===== config.mk =====
export PLATFORM = asap7
export DESIGN_NAME = program_sequencer_flat
export DESIGN_NICKNAME = d
export VERILOG_FILES = /design/src/rtl/program_sequencer_pkg.sv /design/src/rtl/program_sequencer_if.sv /design/src/rtl/program_sequencer_condition_unit.sv /design/src/rtl/program_sequencer.sv /design/src/flat_wrapper.sv
export SDC_FILE = /design/constraint.sdc
export NUM_CORES = 1
export LEC_CHECK = 0
export ABC_AREA = 1
export BUFFER_PORTS_ARGS = -buffer_cell BUFx2_ASAP7_75t_R
export CAP_MARGIN = 20
export CELL_PAD_IN_SITES_DETAIL_PLACEMENT = 1
export CELL_PAD_IN_SITES_GLOBAL_PLACEMENT = 1
export CORE_ASPECT_RATIO = 1.2
export CORE_MARGIN = 1.2
export CORE_UTILIZATION = 46
export CORNER = TC
export DETAILED_ROUTE_END_ITERATION = 6
export PLACE_DENSITY_LB_ADDON = 0.1
export REMOVE_ABC_BUFFERS = 1
export SLEW_MARGIN = 20
export SYNTH_ARGS = -nofsm -noshare
export SYNTH_HDL_FRONTEND = slang
export SYNTH_SLANG_ARGS = --single-unit

===== constraint.sdc =====
# times in ps, capacitances in fF
create_clock -name clk -period 710 [get_ports clk]
set_clock_uncertainty 15 [all_clocks]
set_input_delay 106.5 -clock clk [delete_from_list [all_inputs] [get_ports clk]]
set_output_delay 106.5 -clock clk [all_outputs]
set_load 10 [all_outputs]

===== src/rtl/program_sequencer_pkg.sv =====
// Shared types for the calculation CPU: opcodes, condition codes and
// sequencer states, plus small decode helpers.
package cpu_pkg;

    localparam int unsigned INST_W    = 8;
    localparam int unsigned RETIRED_W = 16;

    typedef enum logic [1:0] {
        OP_IMM   = 2'b00,
        OP_ARITH = 2'b01,
        OP_COPY  = 2'b10,
        OP_COND  = 2'b11
    } opcode_e;

    typedef enum logic [2:0] {
        COND_NEVER  = 3'b000,
        COND_EQ     = 3'b001,
        COND_LT     = 3'b010,
        COND_LE     = 3'b011,
        COND_ALWAYS = 3'b100,
        COND_NE     = 3'b101,
        COND_GE     = 3'b110,
        COND_GT     = 3'b111
    } cond_e;

    typedef enum logic [1:0] {
        S_IDLE  = 2'b00,
        S_FETCH = 2'b01,
        S_EXEC  = 2'b10,
        S_HALT  = 2'b11
    } seq_state_e;

    // Opcode field of an instruction byte
    function automatic opcode_e inst_opcode(input logic [INST_W-1:0] inst);
        return opcode_e'(inst[7:6]);
    endfunction

    // Condition-code field of an instruction byte
    function automatic cond_e inst_cond(input logic [INST_W-1:0] inst);
        return cond_e'(inst[2:0]);
    endfunction

endpackage


===== src/rtl/program_sequencer_if.sv =====
// Program-memory read channel.
//   mem_req   : read request, held until accepted (master -> slave)
//   mem_addr  : read address                      (master -> slave)
//   mem_valid : mem_data valid this cycle         (slave -> master)
//   mem_data  : instruction byte                  (slave -> master)
interface program_sequencer_if #(
    parameter int unsigned ADDR_W = 8
);
    logic              mem_req;
    logic [ADDR_W-1:0] mem_addr;
    logic              mem_valid;
    logic [7:0]        mem_data;

    modport master (output mem_req, output mem_addr, input mem_valid, input mem_data);
    modport slave  (input mem_req, input mem_addr, output mem_valid, output mem_data);
endinterface


===== src/rtl/program_sequencer_condition_unit.sv =====
// Combinational branch-condition evaluator.
//   code  : condition code (cond_e)
//   val   : signed condition operand
//   taken : 1 when the condition holds for val
module condition_unit
    import cpu_pkg::*;
(
    input  cond_e              code,
    input  logic signed [7:0]  val,
    output logic               taken
);

    always_comb begin
        taken = 1'b0;
        case (code)
            COND_NEVER:  taken = 1'b0;
            COND_EQ:     taken = (val == 8'sd0);
            COND_LT:     taken = (val <  8'sd0);
            COND_LE:     taken = (val <= 8'sd0);
            COND_ALWAYS: taken = 1'b1;
            COND_NE:     taken = (val != 8'sd0);
            COND_GE:     taken = (val >= 8'sd0);
            COND_GT:     taken = (val >  8'sd0);
            default:     taken = 1'b0;
        endcase
    end

endmodule


===== src/rtl/program_sequencer.sv =====
// Fetch/issue controller: holds the pc, fetches one instruction byte per
// step, strobes it to the datapath and resolves condition instructions.
//   clk, rst    : clock, synchronous active-high reset
//   run         : start / keep running, sampled at instruction boundaries
//   mem         : program-memory read channel (master side)
//   inst        : registered instruction; inst_valid is the execute strobe
//   cond_val    : signed condition operand (datapath reg3)
//   jump_target : jump destination (datapath reg0)
//   pc, halted, retired : program counter, sticky halt, saturating count
module program_sequencer
    import cpu_pkg::*;
#(
    parameter int unsigned ADDR_W   = 8,
    parameter int unsigned PROG_LEN = 64
) (
    input  logic                 clk,
    input  logic                 rst,
    input  logic                 run,
    program_sequencer_if.master  mem,
    output logic [INST_W-1:0]    inst,
    output logic                 inst_valid,
    input  logic [7:0]           cond_val,
    input  logic [7:0]           jump_target,
    output logic [ADDR_W-1:0]    pc,
    output logic                 halted,
    output logic [RETIRED_W-1:0] retired
);

    localparam logic [RETIRED_W-1:0] RETIRED_MAX = '1;

    seq_state_e           state_q, state_d;
    logic [ADDR_W-1:0]    pc_q, pc_d;
    logic [ADDR_W-1:0]    mem_addr_q, mem_addr_d;
    logic                 mem_req_q, mem_req_d;
    logic [INST_W-1:0]    inst_q, inst_d;
    logic                 inst_valid_q, inst_valid_d;
    logic                 halted_q, halted_d;
    logic [RETIRED_W-1:0] retired_q, retired_d;

    logic                 cond_taken_c;
    logic                 jump_c;
    logic [ADDR_W-1:0]    pc_next_c;

    condition_unit u_cond (
        .code  (inst_cond(inst_q)),
        .val   (cond_val),
        .taken (cond_taken_c)
    );

    // Sequential successor of the instruction currently in EXEC
    assign jump_c    = (inst_opcode(inst_q) == OP_COND) && cond_taken_c;
    assign pc_next_c = jump_c ? ADDR_W'(jump_target) : pc_q + ADDR_W'(1);

    // Next state; registered outputs are decoded from the state being entered
    always_comb begin
        state_d    = state_q;
        pc_d       = pc_q;
        mem_addr_d = mem_addr_q;
        inst_d     = inst_q;
        retired_d  = retired_q;
        case (state_q)
            S_IDLE: begin
                if (run) begin
                    state_d    = S_FETCH;
                    mem_addr_d = pc_q;
                end
            end
            S_FETCH: begin
                if (mem.mem_valid) begin
                    inst_d  = mem.mem_data;
                    state_d = S_EXEC;
                end
            end
            S_EXEC: begin
                pc_d      = pc_next_c;
                retired_d = (retired_q == RETIRED_MAX) ? retired_q
                                                       : retired_q + RETIRED_W'(1);
                // 32-bit compare so PROG_LEN = 2**ADDR_W never halts
                if (32'(pc_next_c) >= PROG_LEN) begin
                    state_d = S_HALT;
                end else if (!run) begin
                    state_d = S_IDLE;
                end else begin
                    state_d    = S_FETCH;
                    mem_addr_d = pc_next_c;
                end
            end
            S_HALT:  state_d = S_HALT;
            default: state_d = S_IDLE;
        endcase
        mem_req_d    = (state_d == S_FETCH);
        inst_valid_d = (state_d == S_EXEC);
        halted_d     = (state_d == S_HALT);
    end

    // State and output registers
    always_ff @(posedge clk) begin
        if (rst) begin
            state_q      <= S_IDLE;
            pc_q         <= '0;
            mem_addr_q   <= '0;
            mem_req_q    <= 1'b0;
            inst_q       <= '0;
            inst_valid_q <= 1'b0;
            halted_q     <= 1'b0;
            retired_q    <= '0;
        end else begin
            state_q      <= state_d;
            pc_q         <= pc_d;
            mem_addr_q   <= mem_addr_d;
            mem_req_q    <= mem_req_d;
            inst_q       <= inst_d;
            inst_valid_q <= inst_valid_d;
            halted_q     <= halted_d;
            retired_q    <= retired_d;
        end
    end

    assign mem.mem_req  = mem_req_q;
    assign mem.mem_addr = mem_addr_q;
    assign inst         = inst_q;
    assign inst_valid   = inst_valid_q;
    assign pc           = pc_q;
    assign halted       = halted_q;
    assign retired      = retired_q;

endmodule


===== src/flat_wrapper.sv =====
// flat-port wrapper written by rule: the top's interface ports become plain ports
module program_sequencer_flat import cpu_pkg::*;
#(
    parameter int unsigned ADDR_W   = 8,
    parameter int unsigned PROG_LEN = 64
)
  (clk, rst, run, inst, inst_valid, cond_val, jump_target, pc, halted, retired, mem_mem_req, mem_mem_addr, mem_mem_valid, mem_mem_data);
  program_sequencer_if #(.ADDR_W(ADDR_W)) mem_i ();
  input  logic clk;
  input  logic rst;
  input  logic run;
  output logic [INST_W-1:0] inst;
  output logic inst_valid;
  input  logic [7:0] cond_val;
  input  logic [7:0] jump_target;
  output logic [ADDR_W-1:0] pc;
  output logic halted;
  output logic [RETIRED_W-1:0] retired;
  output wire logic [$bits(mem_i.mem_req)-1:0] mem_mem_req;
  output wire logic [$bits(mem_i.mem_addr)-1:0] mem_mem_addr;
  input wire logic [$bits(mem_i.mem_valid)-1:0] mem_mem_valid;
  input wire logic [$bits(mem_i.mem_data)-1:0] mem_mem_data;
  assign mem_mem_req = mem_i.mem_req;
  assign mem_mem_addr = mem_i.mem_addr;
  assign mem_i.mem_valid = mem_mem_valid;
  assign mem_i.mem_data = mem_mem_data;
  program_sequencer #(.ADDR_W(ADDR_W), .PROG_LEN(PROG_LEN)) u_core (.clk(clk), .rst(rst), .run(run), .mem(mem_i), .inst(inst), .inst_valid(inst_valid), .cond_val(cond_val), .jump_target(jump_target), .pc(pc), .halted(halted), .retired(retired));
endmodule

---- After elaboration in Yosys (flattened, before gate mapping) ----
Index checks and enable logic that the tools add are counted.
word-level totals
  register bits after elaboration ......... 45
  bits in latches ......................... 0
  bits in writable memories ............... 0
  ROM bits ................................ 0
  output and inout port bits .............. 43
  logic and storage cells ................. 54
  memories kept ........................... 0
operators by class
  $add $sub $neg .......................... 2
  multiply operators ...................... 0
  divide/modulo/power cells ............... 0
  magnitude comparators ................... 5
  equality and inequality tests ........... 18
  shifts and indexed selects .............. 0
  mux-type cells .......................... 11
  bitwise operators ....................... 1
  reductions and logical operators ........ 9
operators with widths
  cell                   count
  $mux 8                 4
  $add 16x1->16 const B  1
  $eq 16x16->1 const B   1
  $pmux 8 s2             1
  $eq 3x3->1 const B     4
  $eq 2x2->1 const B     5
  $add 8x1->8 const B    1
  $ge 8x1->1 const B     1
  $ge 8x7->1 const B     1
  $gt 8x1->1 const B     1
  $le 8x1->1 const B     1
  $logic_not 8->1        1
  $lt 8x1->1 const B     1
  $pmux 1 s8             1
  $pmux 2 s4             1
  $reduce_bool 8->1      1
  $eq 3x2->1 const B     2
  $mux 2                 3
  $ne 2x2->1 const B     3
  $eq 2x1->1 const B     2
  $reduce_and 2->1       2
  $reduce_and 4->1       1
  $eq 3x1->1 const B     1
  $logic_not 3->1        1
  5 further kinds        5

---- Logic depth before layout (Yosys ltp) ----
  depth after elaboration ................. 8
  gate-level depth with buffers ........... 13

---- Cells and area by module ----
A second synthesis with hierarchy kept.
unflattened totals
  cell total of the unflattened synthesis .. 312
  area total of the unflattened synthesis .. 38.520 µm²
by module, submodules not included
  module             times used  cells an instance  area each (µm²)
  program_sequencer  1           303                37.587
  condition_unit     1           9                  0.933

---- Least setup slack after synthesis ----
No wires, ideal clock.
  path kind ............................... input port to flip-flop
  start point ............................. input cond_val[7]
  end point ............................... register u_core.state_q[1]
  library setup time ...................... 15.0 ps
  data arrival time ....................... 355.6 ps
  setup slack ............................. 324.4 ps
  cell stages on the path ................. 11
  buffers on the path ..................... 2
  cells stage by stage .................... OR3x1 -> OAI21x1 -> AOI21x1 -> NAND2x2 -> BUFx6f -> NAND2x2 -> NAND2x2 -> OAI21x1 -> BUFx6f -> NAND3x2 -> AND2x4
between the ends
  cells in the longest elaborated chain, start to end .. 7
  elaborated cells on any way between the ends .. 12
  classes of those cells .................. order compare: 5; mux: 4; reduce/logical: 3
RTL lines
  element                                   RTL line                                source
  start, declared                           flat_wrapper.sv:14                      input logic [7:0] cond_val;
  $gt 8x1->1, or another cell as far along  program_sequencer_condition_unit.sv:23  COND_GT: taken = (val > 8'sd0);
  $pmux 1 s8 *                              program_sequencer_condition_unit.sv:15  case (code)
  $logic_and 1x1->1 *                       program_sequencer.sv:51                 assign jump_c = (inst_opcode(inst_q) == OP_COND) && cond_taken_c;
  $mux 8 *                                  program_sequencer.sv:52                 assign pc_next_c = jump_c ? ADDR_W'(jump_target) : pc_q + ADDR_W'(1);
  $ge 8x7->1 *                              program_sequencer.sv:79                 if (32'(pc_next_c) >= PROG_LEN) begin
  $mux 2 *                                  program_sequencer.sv:79
  $pmux 2 s4 *                              program_sequencer.sv:61                 case (state_q)
  end signal, assigned                      program_sequencer.sv:108                state_q <= state_d;
  end, declared                             program_sequencer.sv:31                 seq_state_e state_q, state_d;
Mark *: on every way between the ends. The rest lies on a longest branch, timed or not.
A chain may end at the register's enable or synchronous reset.

---- Final worst setup path ----
  start point ............................. register u_core.inst_q[0], in the netlist u_core.inst[0]
  end point ............................... register u_core.mem_addr_q[7], in the netlist u_core.mem.mem_addr[7]
between the ends
  cells in the longest elaborated chain, start to end .. 7
  elaborated cells on any way between the ends .. 17
  classes of those cells .................. order compare: 1; eq/ne: 8; mux: 5; reduce/logical: 3
RTL lines
  element                                                   RTL line                                          source
  start, declared                                           program_sequencer.sv:35                           logic [INST_W-1:0] inst_q, inst_d;
  start signal, assigned                                    program_sequencer.sv:112                          inst_q <= inst_d;
  $eq 3x3->1, or another cell as far along                  program_sequencer_condition_unit.sv:15
  $pmux 1 s8 *                                              program_sequencer_condition_unit.sv:15
  $logic_and 1x1->1 *                                       program_sequencer.sv:51
  $mux 8 *                                                  program_sequencer.sv:52
  $ge 8x7->1 or $mux 8 (tied branches)                      program_sequencer.sv:79, program_sequencer.sv:81
  $ne 2x2->1 (no line) or $mux 8 (tied branches)            n/a
  $reduce_and 4->1 (no line) or $pmux 8 s2 (tied branches)  n/a
  end signal, assigned                                      program_sequencer.sv:110                          mem_addr_q <= mem_addr_d;
  end, declared                                             program_sequencer.sv:33                           logic [ADDR_W-1:0] mem_addr_q, mem_addr_d;
Mark *: on every way between the ends. The rest lies on a longest branch, timed or not. The select of a mux whose other input is x is not followed.

==> metrics.yaml <==
status: "finished, final reports clean"
start_util: 0.4750
diodes: 0
synth_area_leaders: "DFFHQNx1 33%, AOI21x1 8.1%, OAI21x1 7.5%"
place_ws_ps: 188.5
vias_per_cell: 5.835
synth_xor_area_frac: 0.03588
worstPathArrival_ps: 500
postPlaceCellArea_sq_um: 46.29
postCtsHoldBufs: 0
startpoint_type: "register"
nets: 416
worst_pin_slew_ps: 206.1
grt_pass1_vias: 2805
cp_max_fo: 11
min_path_cells: 1
required_ps: 746
syn_avg_cell_area_sq_um: 0.1257
die_y_microns: 12.64
peakVddDrop_mv: 0.9858
synthCells: 320
drive_above_1_share: 0.3789
yosysSeqAreaShare: 0.3262
ys_warn_count: 1
drt-total-wl_microns: 756
die_w_microns: 10.94
synthAdderAreaFrac: 0
hp-start: "u_core.retired[3]"
top_usage_layer: "M3"
ys_types: 28
cts_max_level: 2
yosysMostFrequentCell: "INVx1"
drtPass1Iterations: 4
nFillCells: 662
overflow: 0
cpMaxStageDelayCell: "OAI21x1"
layout_min_cycle_time_ps: 463.8
std_cell_rows: 37
period_share: 0.6532
maxCapViolations: 0
grt_use_m4: 0.02813
port_buffers: 70
r2r_start: "u_core.inst[0]"
endpoint_kind: "register"
fmax_ghz: 2.156
setup.worst_path.class: "register to register"
dp.cells: 454
post-cts-setup-buffers: 0
drt.antenna.violating_nets: 0
ctsResizeCount: 0
cts.sinks: 45
yosysTopAreaCellShare: 0.3262
cts_root_buf: "BUFx2"
syn_area_sq_um: 40.23
insertion_delay_ps: 56
seq_area_sq_um: 13.12
reg2reg_to: "u_core.mem.mem_addr[7]"
synth_comb_area_leader: "simple AND/OR/NAND/NOR gates"
hold_violations: 0
slew-limit-headroom: 0.3561
synth.top_cells.by_count: "53 x INVx1, 45 x DFFHQNx1, 28 x AOI21x1"
clk_pin_slew_ps: 38
synth_compound_area_frac: 0.2519
setup_viol: 0
path_common_cell: "OAI21x1"
stdcell_count: 462
crit_start: "u_core.inst[0]"
dieArea_sq_um: 138.3
area_growth_pct: 16.82
grt_pass1_wl_microns: 1265
cp-endpoint: "u_core.mem.mem_addr[7]"
setup_tns_ps: 0
fin_area_sq_um: 46.99
p_per_area_nw_per_um2: 3049
min_path_type: "register to register"
wl_per_cell_microns: 1.636
m3_usage: 0.1470
fin_util: 0.5548
num_vias: 2696
grt_use_total: 0.06927
ios: 71
place_congestion: 0.5473
synth-main-ff-cell: "DFFHQNx1"
yosysTopAreaCell: "DFFHQNx1"
setup_slack_ps: 246.2
core_sq_um: 84.70
cts_tree: "done"
multiInputGateArea_sq_um: 22.92
async_reset_ff_frac: 0
cp_slowest_stage_delay_ps: 74
p_leak_nw: 43.34
numCtsBuffers: 5
ff2ff_setup_slack_ps: 246
maxSlewViolCount: 0
drc: 0
clockBufferDepth: 2
worst_r2r_path_depth: 11
rsz0062_at_grt: "false"
synth_seq_cells: 45
grtUsagem2: 0.1335
path_cells: "NOR2x2 > NAND3x1 > OAI21x1 > AOI21x1 > NAND2x2 > INVx1 > OAI21x1 > OAI21x1 > INVx2 > OAI21x1 > AOI21x1"
yosys.area_share.simple: 0.2820
dp_hpwl_microns: 629.5
grt_max_degree: 26
drt_iter0_drc: 18
[how the worst min path moves through the flow]
stage | endpoint | slack (ps)
2_1_floorplan | u_core.retired[3] | 40
3_3_place_gp | u_core.retired[3] | 42
3_5_place_dp | u_core.retired[3] | 43
4_1_cts | u_core.retired[3] | 42
5_1_grt | u_core.retired[3] | 43
6_report | u_core.retired[3] | 42
[stage by stage]
step	total power [mW]	hold WS, ps
2_1_floorplan	0.1050	39.70
3_3_place_gp	0.1127	41.52
3_5_place_dp	0.1129	42.64
4_1_cts	0.1442	41.90
5_1_grt	0.1478	43.46
6_report	0.1433	41.56
[registers in the layout, summed over array words and instances, names as in the netlist]
name                 flops
u_core.state_q           2
u_core.inst_valid        1
u_core.pc                8
u_core.mem.mem_addr      8
u_core.retired          16
u_core.halted            1
u_core.mem.mem_req       1
u_core.inst              8
[final cells by class]
| class | instances | area share |
|---|---|---|
| Multi-Input combinational cell | 201 | 0.4877 |
| Sequential cell | 45 | 0.2792 |
| Clock buffer | 7 | 0.01179 |
| Inverter | 64 | 0.06361 |
| Tap cell | 74 | 0.04592 |
| Timing Repair Buffer | 71 | 0.1117 |
[per-layer routing]
layer	vias to the layer above	wire, microns
M1	1142	-
M2	1413	281
M3	91	385
M4	50	51
M5	0	37
M6	0	0
M7	-	0
[kinds of logic after synthesis]
family | Yosys count
buf+inv | 74
xor+xnor | 9
flops | 45
compound gates | 89
simple gates | 103
[worst max-delay path, delay by kind of cell (launching register included)]
family / cells / cell delay [ps]
simple gates: 3 / 84
compound gates: 6 / 197
buf+inv: 2 / 89
flops: 1 / 68
[report_power, final]
part           switching [mW]  internal [mW]
sequential            0.00154         0.0775
combinational          0.0203        0.00995
clock                  0.0228         0.0111
total                  0.0446         0.0986
[cell usage in the layout, fill, tap and decap left out, types with 10 or more instances in the layout]
cell type	synthesis	layout
NAND2x1	25	25
INVx2	10	10
AOI21x1	28	28
NOR2x1	25	25
OAI21x1	26	26
OA21x2	19	19
AND2x2	13	13
BUFx2	4	76
NAND3x1	15	15
INVx1	53	53
DFFHQNx1	45	45
Power figures use the tool's default switching activity.
